[config.mk]
export PLATFORM = asap7
export DESIGN_NAME = id_ex_stage
export DESIGN_NICKNAME = d
export VERILOG_FILES = /design/src/rtl/cpu_pkg.sv /design/src/rtl/fwd_mux.sv /design/src/rtl/id_ex_stage.sv
export SDC_FILE = /design/constraint.sdc
export NUM_CORES = 1
export LEC_CHECK = 0
export BUFFER_PORTS_ARGS = -buffer_cell BUFx4_ASAP7_75t_R
export CAP_MARGIN = 20
export CORE_UTILIZATION = 30
export CORNER = TC
export CTS_CLUSTER_DIAMETER = 30
export DETAILED_ROUTE_END_ITERATION = 16
export GPL_ROUTABILITY_DRIVEN = 0
export MAX_ROUTING_LAYER = M5
export PLACE_DENSITY = 0.66
export SLEW_MARGIN = 20
export SYNTH_ARGS = -nofsm -noshare
export SYNTH_HDL_FRONTEND = slang
export SYNTH_SLANG_ARGS = --single-unit
export TNS_END_PERCENT = 20
[constraint.sdc]
# times in ps, capacitances in fF
create_clock -name clk -period 460 [get_ports clk]
set_input_delay 23 -clock clk [delete_from_list [all_inputs] [get_ports clk]]
set_output_delay 23 -clock clk [all_outputs]
set_load 1 [all_outputs]
[src/rtl/cpu_pkg.sv]
// Shared CPU definitions: ALU opcodes, register index width and the zero register.
package cpu_pkg;

   localparam int unsigned REG_IDX_W = 5;
   localparam int unsigned REG_ZERO  = 0;

   typedef enum logic [2:0] {
      ALU_AND  = 3'b000,
      ALU_OR   = 3'b001,
      ALU_ADD  = 3'b010,
      ALU_SLTU = 3'b011,
      ALU_XOR  = 3'b100,
      ALU_NOR  = 3'b101,
      ALU_SUB  = 3'b110,
      ALU_SLT  = 3'b111
   } alu_op_e;

endpackage

[src/rtl/fwd_mux.sv]
// Operand forwarding select: MEM result beats WB result, register zero is never forwarded.
module fwd_mux #(
   parameter bit          FWD_EN    = 1'b1,
   parameter int unsigned REG_IDX_W = cpu_pkg::REG_IDX_W
) (
   input  logic [REG_IDX_W-1:0] idx,
   input  logic [31:0]          val,
   input  logic                 mem_wen,
   input  logic [REG_IDX_W-1:0] mem_idx,
   input  logic [31:0]          mem_val,
   input  logic                 wb_wen,
   input  logic [REG_IDX_W-1:0] wb_idx,
   input  logic [31:0]          wb_val,
   output logic [31:0]          fwd_val
);
   import cpu_pkg::*;

   localparam logic [REG_IDX_W-1:0] ZERO_IDX = REG_IDX_W'(REG_ZERO);

   always_comb begin
      fwd_val = val;
      if (FWD_EN && (idx != ZERO_IDX)) begin
         if (mem_wen && (mem_idx == idx)) begin
            fwd_val = mem_val;
         end else if (wb_wen && (wb_idx == idx)) begin
            fwd_val = wb_val;
         end
      end
   end

endmodule

[src/rtl/id_ex_stage.sv]
// Decode/execute pipeline register with valid/ready handshake, MEM/WB operand
// forwarding at capture and while held, and a stall-cycle counter.
module id_ex_stage #(
   parameter bit          FWD_EN    = 1'b1,
   parameter int unsigned REG_IDX_W = cpu_pkg::REG_IDX_W
) (
   input  logic                 clk,
   input  logic                 rst,
   input  logic                 in_valid,
   output logic                 in_ready,
   input  logic [31:0]          in_pc,
   input  logic [REG_IDX_W-1:0] in_rs_idx,
   input  logic [REG_IDX_W-1:0] in_rt_idx,
   input  logic [REG_IDX_W-1:0] in_rd_idx,
   input  logic [31:0]          in_rs_val,
   input  logic [31:0]          in_rt_val,
   input  logic [31:0]          in_imm,
   input  logic                 in_use_imm,
   input  logic [2:0]           in_alu_op,
   input  logic                 in_wen,
   input  logic                 fwd_mem_wen,
   input  logic [REG_IDX_W-1:0] fwd_mem_idx,
   input  logic [31:0]          fwd_mem_val,
   input  logic                 fwd_wb_wen,
   input  logic [REG_IDX_W-1:0] fwd_wb_idx,
   input  logic [31:0]          fwd_wb_val,
   input  logic                 flush,
   output logic                 out_valid,
   input  logic                 out_ready,
   output logic [31:0]          alu_a,
   output logic [31:0]          alu_b,
   output logic [2:0]           alu_op,
   output logic [31:0]          out_store_data,
   output logic [REG_IDX_W-1:0] out_rd_idx,
   output logic                 out_wen,
   output logic [31:0]          out_pc,
   output logic [31:0]          stall_cnt
);
   import cpu_pkg::*;

   logic                 valid_q, valid_d;
   logic [31:0]          pc_q, pc_d;
   logic [REG_IDX_W-1:0] rs_idx_q, rs_idx_d;
   logic [REG_IDX_W-1:0] rt_idx_q, rt_idx_d;
   logic [REG_IDX_W-1:0] rd_idx_q, rd_idx_d;
   logic [31:0]          rs_val_q, rs_val_d;
   logic [31:0]          rt_val_q, rt_val_d;
   logic [31:0]          imm_q, imm_d;
   logic                 use_imm_q, use_imm_d;
   alu_op_e              alu_op_q, alu_op_d;
   logic                 wen_q, wen_d;
   logic [31:0]          stall_cnt_q, stall_cnt_d;

   logic [31:0] in_rs_fwd, in_rt_fwd;
   logic [31:0] held_rs_fwd, held_rt_fwd;
   logic        accept;

   fwd_mux #(.FWD_EN(FWD_EN), .REG_IDX_W(REG_IDX_W)) u_fwd_in_rs (
      .idx(in_rs_idx), .val(in_rs_val),
      .mem_wen(fwd_mem_wen), .mem_idx(fwd_mem_idx), .mem_val(fwd_mem_val),
      .wb_wen(fwd_wb_wen), .wb_idx(fwd_wb_idx), .wb_val(fwd_wb_val),
      .fwd_val(in_rs_fwd)
   );

   fwd_mux #(.FWD_EN(FWD_EN), .REG_IDX_W(REG_IDX_W)) u_fwd_in_rt (
      .idx(in_rt_idx), .val(in_rt_val),
      .mem_wen(fwd_mem_wen), .mem_idx(fwd_mem_idx), .mem_val(fwd_mem_val),
      .wb_wen(fwd_wb_wen), .wb_idx(fwd_wb_idx), .wb_val(fwd_wb_val),
      .fwd_val(in_rt_fwd)
   );

   fwd_mux #(.FWD_EN(FWD_EN), .REG_IDX_W(REG_IDX_W)) u_fwd_held_rs (
      .idx(rs_idx_q), .val(rs_val_q),
      .mem_wen(fwd_mem_wen), .mem_idx(fwd_mem_idx), .mem_val(fwd_mem_val),
      .wb_wen(fwd_wb_wen), .wb_idx(fwd_wb_idx), .wb_val(fwd_wb_val),
      .fwd_val(held_rs_fwd)
   );

   fwd_mux #(.FWD_EN(FWD_EN), .REG_IDX_W(REG_IDX_W)) u_fwd_held_rt (
      .idx(rt_idx_q), .val(rt_val_q),
      .mem_wen(fwd_mem_wen), .mem_idx(fwd_mem_idx), .mem_val(fwd_mem_val),
      .wb_wen(fwd_wb_wen), .wb_idx(fwd_wb_idx), .wb_val(fwd_wb_val),
      .fwd_val(held_rt_fwd)
   );

   assign in_ready = !valid_q || out_ready;
   assign accept   = in_valid && in_ready;

   always_comb begin
      valid_d     = valid_q;
      pc_d        = pc_q;
      rs_idx_d    = rs_idx_q;
      rt_idx_d    = rt_idx_q;
      rd_idx_d    = rd_idx_q;
      // Held operands re-absorb any retiring producer every cycle.
      rs_val_d    = held_rs_fwd;
      rt_val_d    = held_rt_fwd;
      imm_d       = imm_q;
      use_imm_d   = use_imm_q;
      alu_op_d    = alu_op_q;
      wen_d       = wen_q;
      stall_cnt_d = stall_cnt_q;

      if (valid_q && !out_ready && !flush) begin
         stall_cnt_d = stall_cnt_q + 32'd1;
      end

      if (flush) begin
         valid_d = 1'b0;
      end else if (accept) begin
         valid_d   = 1'b1;
         pc_d      = in_pc;
         rs_idx_d  = in_rs_idx;
         rt_idx_d  = in_rt_idx;
         rd_idx_d  = in_rd_idx;
         rs_val_d  = in_rs_fwd;
         rt_val_d  = in_rt_fwd;
         imm_d     = in_imm;
         use_imm_d = in_use_imm;
         alu_op_d  = alu_op_e'(in_alu_op);
         wen_d     = in_wen;
      end else if (out_ready) begin
         valid_d = 1'b0;
      end
   end

   always_ff @(posedge clk or posedge rst) begin
      if (rst) begin
         valid_q     <= 1'b0;
         pc_q        <= '0;
         rs_idx_q    <= '0;
         rt_idx_q    <= '0;
         rd_idx_q    <= '0;
         rs_val_q    <= '0;
         rt_val_q    <= '0;
         imm_q       <= '0;
         use_imm_q   <= 1'b0;
         alu_op_q    <= ALU_AND;
         wen_q       <= 1'b0;
         stall_cnt_q <= '0;
      end else begin
         valid_q     <= valid_d;
         pc_q        <= pc_d;
         rs_idx_q    <= rs_idx_d;
         rt_idx_q    <= rt_idx_d;
         rd_idx_q    <= rd_idx_d;
         rs_val_q    <= rs_val_d;
         rt_val_q    <= rt_val_d;
         imm_q       <= imm_d;
         use_imm_q   <= use_imm_d;
         alu_op_q    <= alu_op_d;
         wen_q       <= wen_d;
         stall_cnt_q <= stall_cnt_d;
      end
   end

   assign out_valid      = valid_q;
   assign alu_a          = held_rs_fwd;
   assign alu_b          = use_imm_q ? imm_q : held_rt_fwd;
   assign out_store_data = held_rt_fwd;
   assign alu_op         = alu_op_q;
   assign out_rd_idx     = rd_idx_q;
   assign out_wen        = valid_q && wen_q;
   assign out_pc         = pc_q;
   assign stall_cnt      = stall_cnt_q;

endmodule

==> flow_summary.json, run 1 <==
{
  "crit_family": "flip-flops",
  "syn_area_um2": 186,
  "avgSynthCellArea_um2": 0.134,
  "cp.arrival_ps": 425,
  "max_stage_delay_ps": 76,
  "clock_latency_ps": 84,
  "finClkSkew_ps": 7.12,
  "cp_cell_sequence": "XOR2x2 > AND4x1 > BUFx5 > AND4x1 > AO21x1 > AO22x1 > AO21x1 > BUFx4",
  "die_h_um": 26.9,
  "avgViaCountPerCell": 7.23,
  "dieArea_um2": 722,
  "layout_common_cells": "BUFx4, BUFx2, INVx1",
  "cellLeakagePower_nw": 215,
  "nets": 2482,
  "synth_top_area_frac": 0.370,
  "cts-root-buf": "BUFx8",
  "grt_pass1_vias": 16800,
  "finalHoldViolCount": 0,
  "io_buffers": 399,
  "ys_seq_area_frac": 0.370,
  "synth_seq_cells": 181,
  "htree_levels": 4,
  "status": "finished clean",
  "whs_ps": 6.74,
  "worstMarginPinSlew_ps": 186,
  "hpwl_mm": 4.51,
  "start_kind": "flop",
  "fillerInstances": 2778,
  "min_to": "wen_q",
  "core_area_um2": 610,
  "antenna_cells": 0,
  "cts_sinks": 181,
  "synth.area.top_cells": "DFFASRHQNx1, OA21x2, BUFx2, INVx1, AO21x1",
  "drcViolationCount": 0,
  "finalCritPeriodShare": 0.973,
  "critPathKind": "flop to output port",
  "final_common_cell": "BUFx4",
  "seqCellArea_um2": 68.6,
  "path_clk_slew_ps": 16,
  "io_pins": 400,
  "startpoint": "rt_idx_q[4]",
  "cts_buffer_depth": 2,
  "first_iter_violations": 419,
  "synthCells": 1387,
  "critPathRequiredTime_ps": 437,
  "grt_pass1_wl_mm": 9.48,
  "relSlewSlack": 0.420,
  "p_per_area_nw_per_um2": 7030,
  "rsz0062_at_grt": "false",
  "syn_to_final_growth_pct": 45.6,
  "multi_input_area_um2": 96.5,
  "yosysWarnings": 1,
  "row_count": 91,
  "hold_path.class": "primary input to flop",
  "cp_max_fo": 32,
  "drt-wirelength-per-cell_um": 2.60,
  "cap_violations": 0,
  "synth_cell_type_count": 33,
  "timing.rr.start": "out_valid",
  "crit_buf_inv": 2,
  "r2r_cells": 6,
  "hp-start": "in_wen",
  "antenna_left": 0,
  "synth_top_area_cell": "DFFASRHQNx1",
  "firstDrtPassIters": 4,
  "cp-end-kind": "output port",
  "grt_max_degree": 71,
  "critPathSlowestCell": "DFFASRHQNx1",
  "fin_crit_ps": 448,
  "cts_inserted_buffers": 17,
  "ir_drop_mv": 2.38,
  "r2r_end": "stall_cnt[21]",
  "ff2ff_setup_slack_ps": 49,
  "die_w_um": 26.9,
  "fin_cells": 2448,
  "dp.cells": 2031,
  "setup_viol": 0,
  "wl_mm": 6.36,
  "drive_gt1_frac": 0.512,
  "gr-total-overflow": 0,
  "cts_tree": "done",
  "final_max_slew_viol_count": 0,
  "fmax_mhz": 2230,
  "vias": 17698,
  "grtUsageTotal": 0.136,
  "min_path_cells": 4,
  "start_util": 0.304
}
## tightest hold or removal path, cell delays in order
cell and delay [ps]:
BUFx2 16, BUFx4 24, BUFx2 18, OA21x2 22
## stage by stage
| stage | cell area, um2 | power (mW) | util | TNS, ps | worst slack (ps) |
|---|---|---|---|---|---|
| 2_1_floorplan | 193 | 1.00 | - | 0 | 77.4 |
| 3_3_place_gp | 232 | 1.26 | 0.380 | 0 | 55.9 |
| 3_5_place_dp | 232 | 1.27 | 0.380 | 0 | 50.5 |
| 4_1_cts | 269 | 1.89 | 0.440 | -169 | -10.5 |
| 5_1_grt | 270 | 1.96 | 0.443 | 0 | 0.483 |
| 6_report | 270 | 1.90 | 0.443 | 0 | 12.3 |
## worst max path at each step
stage                               end  cells past startpoint
after floorplan           stall_cnt[28]                      8
after global placement    stall_cnt[28]                      6
after detailed placement  stall_cnt[31]                      6
after CTS                      alu_b[8]                      8
after global routing           alu_a[2]                      7
final                         alu_b[13]                      8
## sequential cells by signal, indices dropped and copies added, names as in the netlist, 3 cells and up
name,cells
rt_val_q,32
rs_idx_q,5
rs_val_q,32
stall_cnt,32
rt_idx_q,5
out_rd_idx,5
alu_op,3
out_pc,32
imm_q,32
## area by class of cell
cell class | instances | area share
tap | 182 | 0.0196
tie | 181 | 0.0293
sequential | 181 | 0.254
multi-input combinational | 834 | 0.357
timing repair buffer | 823 | 0.271
clock buffer | 18 | 0.0204
inverter | 215 | 0.0350
clock inverter | 14 | 0.0139
## report_power, final
| part | switching [mW] | internal, mW |
|---|---|---|
| combinational | 0.334 | 0.469 |
| sequential | 0.0484 | 0.522 |
| clock | 0.246 | 0.280 |
| total | 0.629 | 1.27 |
## layer usage
metal	global-route usage	wire length [um]	up-vias
M1	-	-	6409
M2	0.230	2260	9564
M3	0.205	2980	1430
M4	0.0344	716	295
M5	0.0449	401	0
M6	-	0	0
M7	-	0	-
## cell usage after synthesis, drive strengths merged
master / count
BUF: 156
AND2: 15
OA211: 1
TIEHI: 1
OAI22: 1
AND5: 3
OR4: 9
NAND2: 53
AND4: 71
OR2: 48
AO22: 33
NAND3: 2
OA21: 120
AO221: 32
AO31: 32
AO32: 32
INV: 215
DFFASRHQN: 181
OR3: 47
OA222: 35
AOI221: 33
AOI21: 2
AND3: 36
OR5: 4
NOR2: 68
XOR2: 13
XNOR2: 33
AOI22: 2
AO21: 97
OAI21: 12
## kinds of logic after synthesis
logic type / Yosys count / synth area share
DFF: 181 / 0.370
other: 1 / 0.000236
and+or+nand+nor: 356 / 0.176
buffers and inverters: 371 / 0.112
AOI/OAI and AO/OA: 432 / 0.302
xor gates and xnor gates: 46 / 0.0401
## repair_timing
item	4_1_cts	5_1_grt
hold buffers	374	0
endpoints found under the hold margin	216	0
endpoints found under the setup margin	64	75
pin swaps	1	3
resized for setup	2	23
setup buffers	1	10
Note: power is estimated with default switching activity, not from simulation.
==> run 2: changes to the inputs <==
--- a/config.mk
+++ b/config.mk
@@ -7,6 +7,7 @@
 export LEC_CHECK = 0
 export BUFFER_PORTS_ARGS = -buffer_cell BUFx4_ASAP7_75t_R
 export CAP_MARGIN = 20
+export CORE_ASPECT_RATIO = 0.7
 export CORE_UTILIZATION = 30
 export CORNER = TC
 export CTS_CLUSTER_DIAMETER = 30
==> run 2 against run 1 <==
Compared with the run above: die area is 0.22% higher; maximum frequency is 0.32% lower; count of clock-buffer cells in the layout is 1 lower; combinational power hardly changed; sequential share of layout area is 0.18 points lower; register-to-register slack worse by 7 ps; critical path depth stayed put; cell area is 0.71% higher; critical endpoint is now alu_a[9]; largest cell class unchanged; largest power group unchanged.
==> flow_summary.json, run 2 (synthesized netlist as in run 1, its figures left out) <==
{
  "grtUsageTotal": 0.136,
  "cts_sinks": 181,
  "cp_max_fo": 15,
  "clock_latency_ps": 89,
  "final_max_slew_viol_count": 0,
  "fmax_mhz": 2230,
  "vias": 17906,
  "grt_pass1_wl_mm": 9.40,
  "nets": 2507,
  "cts_buffer_depth": 2,
  "fin_crit_ps": 449,
  "antenna_left": 0,
  "grt_max_degree": 86,
  "grt_use_m3": 0.183,
  "critPathSlowestCell": "DFFASRHQNx1",
  "wl_mm": 6.36,
  "r2r_cells": 6,
  "finalWorstSetupSlack_ps": 10.9,
  "antenna_cells": 0,
  "cp_cell_sequence": "XOR2x2 > AND5x1 > AND2x2 > OA21x2 > BUFx6f > NOR2x1 > AO21x1 > BUFx4",
  "core_area_um2": 609,
  "io_pins": 400,
  "power_mw": 1.89,
  "rsz0062_at_grt": "true",
  "cp.arrival_ps": 426,
  "cts_inserted_buffers": 17,
  "htree_levels": 4,
  "die_w_um": 31.7,
  "drt-wirelength-per-cell_um": 2.56,
  "cts_tree": "done",
  "start_util": 0.305,
  "placed_cell_area_um2": 232,
  "finalHoldViolCount": 0,
  "fillerInstances": 2879,
  "top_usage_layer": "M2",
  "use_m4": 0.0392,
  "multi_input_area_um2": 96.5,
  "worstMarginPinSlew_ps": 187,
  "drcViolationCount": 0,
  "gr-total-overflow": 0,
  "path_clk_slew_ps": 16,
  "avgViaCountPerCell": 7.21,
  "dieArea_um2": 724,
  "gr-usage-m2": 0.252,
  "finalCritPeriodShare": 0.976,
  "io_buffers": 399,
  "p_per_area_nw_per_um2": 6940,
  "cap_violations": 0,
  "final_common_cell": "BUFx4",
  "row_count": 76,
  "ir_drop_mv": 3.21,
  "layout_common_cells": "BUFx4, BUFx2, INVx1",
  "syn_to_final_growth_pct": 46.6,
  "whs_ps": 1.00,
  "start_kind": "flop",
  "first_iter_violations": 529,
  "grt_pass1_vias": 16212,
  "finClkSkew_ps": 11.6,
  "cts-root-buf": "BUFx8",
  "critPathKind": "flop to output port",
  "seqCellArea_um2": 68.6,
  "hpwl_mm": 4.63,
  "hold_path.class": "primary input to async pin",
  "die_h_um": 22.8,
  "dp_worst_setup_slack_ps": 46.5,
  "status": "finished clean",
  "setup_viol": 0,
  "firstDrtPassIters": 4,
  "critPathRequiredTime_ps": 437,
  "drive_gt1_frac": 0.516,
  "relSlewSlack": 0.415,
  "finalCoreUtilization": 0.446,
  "cellLeakagePower_nw": 218,
  "max_stage_delay_ps": 80,
  "final_area_um2": 272,
  "cp-end-kind": "output port"
}
[run 2: cell count changes in the layout (fill, tap and decap cells not counted), sizes merged]
| cell | delta |
|---|---|
| BUF | +24 |
| INV | +4 |
| CKINVDC | -3 |
[run 2: timing repair]
| item | in CTS | in global routing |
|---|---|---|
| hold buffers | 379 | 18 |
| pin swaps | 2 | 0 |
| resized for setup | 9 | 9 |
| setup buffers | 7 | 4 |
| setup endpoints to repair | 84 | 33 |
| endpoints found under the hold margin | 222 | 12 |
[run 2: per-stage QoR]
| stage | cells | setup TNS [ps] |
|---|---|---|
| 2_1_floorplan | 1567 | 0 |
| 3_3_place_gp | 2041 | 0 |
| 3_5_place_dp | 2041 | 0 |
| 4_1_cts | 2459 | 0 |
| 5_1_grt | 2482 | -15.2 |
| 6_report | 2482 | 0 |
[run 2: path summary, 6_finish.rpt]
path	start	slack, ps	to
setup / recovery	rs_idx_q[0]	11	alu_a[9]
max in group asynchronous	rst	321	wen_q
hold reg to reg	stall_cnt[31]	67	stall_cnt[31]
hold / removal	rst	1	out_pc[9]
setup reg to reg	out_valid	43	stall_cnt[28]
min in group clk	in_rs_val[19]	3	rs_val_q[19]
[run 2: power by group]
group / internal, mW / leakage (nW) / switching (mW)
Sequential: 0.522 / 33.1 / 0.0491
Clock: 0.272 / 10.9 / 0.239
Combinational: 0.469 / 174 / 0.336
Total: 1.26 / 218 / 0.624
[run 2: area by class of cell]
class	instances	share of cell area
Multi-Input combinational cell	834	0.355
Timing Repair Buffer	848	0.277
Sequential cell	181	0.252
Inverter	215	0.0348
Tie cell	181	0.0291
Tap cell	191	0.0205
Clock buffer	17	0.0195
Clock inverter	15	0.0119
[run 2: per-layer routing]
layer  routed length [um]  up-vias  part of all wire
M7                      0        -                 0
M6                      0        0                 0
M5                    367        0             0.058
M4                    770      317              0.12
M3                   2730     1480              0.43
M2                   2490     9647              0.39
M1                      -     6462                 -
[run 2: worst max-delay path: cells and delay by family, from the launching register on]
family | cells | cell delay, ps
flip-flops | 1 | 80
XOR/XNOR | 1 | 42
AO/OA/AOI/OAI | 2 | 57
AND/OR/NAND/NOR | 3 | 92
buffers and inverters | 2 | 59
==> run 3: changes to the inputs <==
--- a/config.mk
+++ b/config.mk
@@ -14,7 +14,6 @@
 export DETAILED_ROUTE_END_ITERATION = 16
 export GPL_ROUTABILITY_DRIVEN = 0
 export MAX_ROUTING_LAYER = M5
-export PLACE_DENSITY = 0.66
 export SLEW_MARGIN = 20
 export SYNTH_ARGS = -nofsm -noshare
 export SYNTH_HDL_FRONTEND = slang
==> run 3 against run 2 <==
Compared with the run above: critical path depth is the same; setup slack lost 2.7 ps; global-route usage is essentially flat; maximum frequency shrank 0.59%; count of clock-buffer cells in the layout grew 3; first-iteration DRC count shrank 22%; combinational power grew 0.7%; worst hold slack gained 6.5 ps; sequential power is essentially flat; sequential share of layout area grew 0.098 points.
==> flow_summary.json, run 3 (synthesized netlist as in run 1, its figures left out) <==
{
  "gr-total-overflow": 0,
  "hpwl_mm": 4.62,
  "cts_inserted_buffers": 17,
  "p_switching_mw": 0.617,
  "path_clk_slew_ps": 16,
  "worstMarginPinSlew_ps": 207,
  "setup_viol": 0,
  "cp-end-kind": "output port",
  "grt_pass1_wl_mm": 9.41,
  "cts_buffer_depth": 2,
  "seqPwrFrac": 0.300,
  "power_frac_comb": 0.426,
  "avgViaCountPerCell": 7.19,
  "row_count": 76,
  "ir_drop_mv": 3.25,
  "cts_tree": "done",
  "start_util": 0.305,
  "crit_family": "simple AND/OR/NAND/NOR gates",
  "finClkSkew_ps": 19.0,
  "die_h_um": 22.8,
  "cap_violations": 0,
  "critPathKind": "flop to output port",
  "die_w_um": 31.7,
  "start_kind": "flop",
  "p_int_mw": 1.29,
  "drt-wirelength-per-cell_um": 2.58,
  "finalCoreUtilization": 0.445,
  "cellLeakagePower_nw": 217,
  "antenna_left": 0,
  "max_stage_delay_ps": 76,
  "finalCritPeriodShare": 0.982,
  "crit_buf_inv": 2,
  "p_per_area_nw_per_um2": 7040,
  "syn_to_final_growth_pct": 46.0,
  "cp.arrival_ps": 429,
  "antenna_cells": 0,
  "layout_common_cells": "BUFx4, BUFx2, INVx1",
  "cp_cell_sequence": "XOR2x2 > AND4x1 > AND4x2 > OA21x2 > BUFx6f > NOR2x1 > AO21x1 > BUFx4",
  "grt_max_degree": 84,
  "relSlewSlack": 0.352,
  "critPathRequiredTime_ps": 437,
  "cp_max_fo": 6,
  "drive_gt1_frac": 0.521,
  "dr_wl_m3_mm": 2.66,
  "critPathSlowestCell": "DFFASRHQNx1",
  "first_iter_violations": 414,
  "status": "finished clean",
  "wl_m2_mm": 2.55,
  "finalHoldViolCount": 0,
  "tns_ps": 0,
  "drcViolationCount": 0,
  "hold_path.class": "primary input to async pin",
  "dieArea_um2": 724,
  "clock_latency_ps": 91,
  "cts-root-buf": "BUFx8",
  "nets": 2483,
  "io_pins": 400,
  "firstDrtPassIters": 4,
  "io_buffers": 399,
  "cts_sinks": 181,
  "fin_crit_ps": 452,
  "htree_levels": 4,
  "fmax_mhz": 2210,
  "final_max_slew_viol_count": 0,
  "grt_pass1_vias": 16077,
  "grtUsageTotal": 0.136,
  "final_common_cell": "BUFx4",
  "clockPowerShare": 0.275,
  "wl_mm": 6.34,
  "rsz0062_at_grt": "true",
  "core_area_um2": 609,
  "swShare": 0.323,
  "vias": 17683,
  "dr_wl_m4_um": 767
}
-- run 3: cell types whose count changed in the layout (fill, tap and decap cells not counted), moves of 3 or more --
cell | before | now
AO22x1 | 26 | 9
AO22x2 | 7 | 24
BUFx2 | 397 | 374
INVx5 | 1 | 4
-- run 3: path summary, 6_finish.rpt --
kind / cells past startpoint / from / slack [ps] / end
setup / recovery: 8 / rs_idx_q[2] / 8 / alu_a[17]
hold / removal: 5 / rst / 8 / out_pc[10]
setup reg to reg: 6 / out_valid / 45 / stall_cnt[21]
hold reg to reg: 2 / stall_cnt[31] / 67 / stall_cnt[31]
max in group asynchronous: 6 / rst / 337 / rs_val_q[3]
min in group clk: 4 / fwd_mem_val[7] / 8 / rt_val_q[7]
-- run 3: worst min-delay path, cell delays in order --
cell and delay [ps]:
BUFx2 15, BUFx2 17, BUFx4 24, BUFx2 22
INVx5 24
-- run 3: layer usage --
metal	up-vias	part of all wire	global-route usage
M1	6412	-	-
M5	0	0.058	0.0418
M2	9596	0.40	0.260
M7	-	0	-
M3	1393	0.42	0.176
M4	282	0.12	0.0397
M6	0	0	-
-- run 3: final cells by class --
class | count | area (um2)
Fill cell | 2947 | 338
Sequential cell | 181 | 68.6
Timing Repair Buffer | 824 | 73.8
Clock inverter | 12 | 2.70
Tie cell | 181 | 7.92
Tap cell | 191 | 5.57
Multi-Input combinational cell | 834 | 97.0
Inverter | 215 | 9.46
Clock buffer | 20 | 5.89
-- run 3: metrics by stage --
step | instance area (um2) | std cells | hold WS [ps] | setup slack [ps] | total power [mW]
finish | 271 | 2458 | 7.53 | 8.18 | 1.91
global route | 271 | 2458 | 0.371 | -5.55 | 1.97
CTS | 269 | 2452 | 0.415 | -2.73 | 1.90
detailed placement | 232 | 2039 | 57.7 | 52.1 | 1.27
global placement | 232 | 2039 | 56.7 | 56.4 | 1.27
floorplan | 193 | 1567 | 33.1 | 77.4 | 1.00
-- run 3: power by group through the flow --
stage,sequential (mW),clock (mW),combinational [mW]
final,0.572,0.524,0.812
after global routing,0.576,0.548,0.847
after CTS,0.572,0.532,0.795
after detailed placement,0.581,0,0.689
after global placement,0.580,0,0.686
after floorplan,0.577,0,0.423
-- run 3: what timing repair did --
action,in CTS,in global routing
resized for setup,12,41
hold endpoints to repair,220,25
endpoints found under the setup margin,85,66
hold buffers,372,2
pin swaps,1,9
setup buffers,9,3
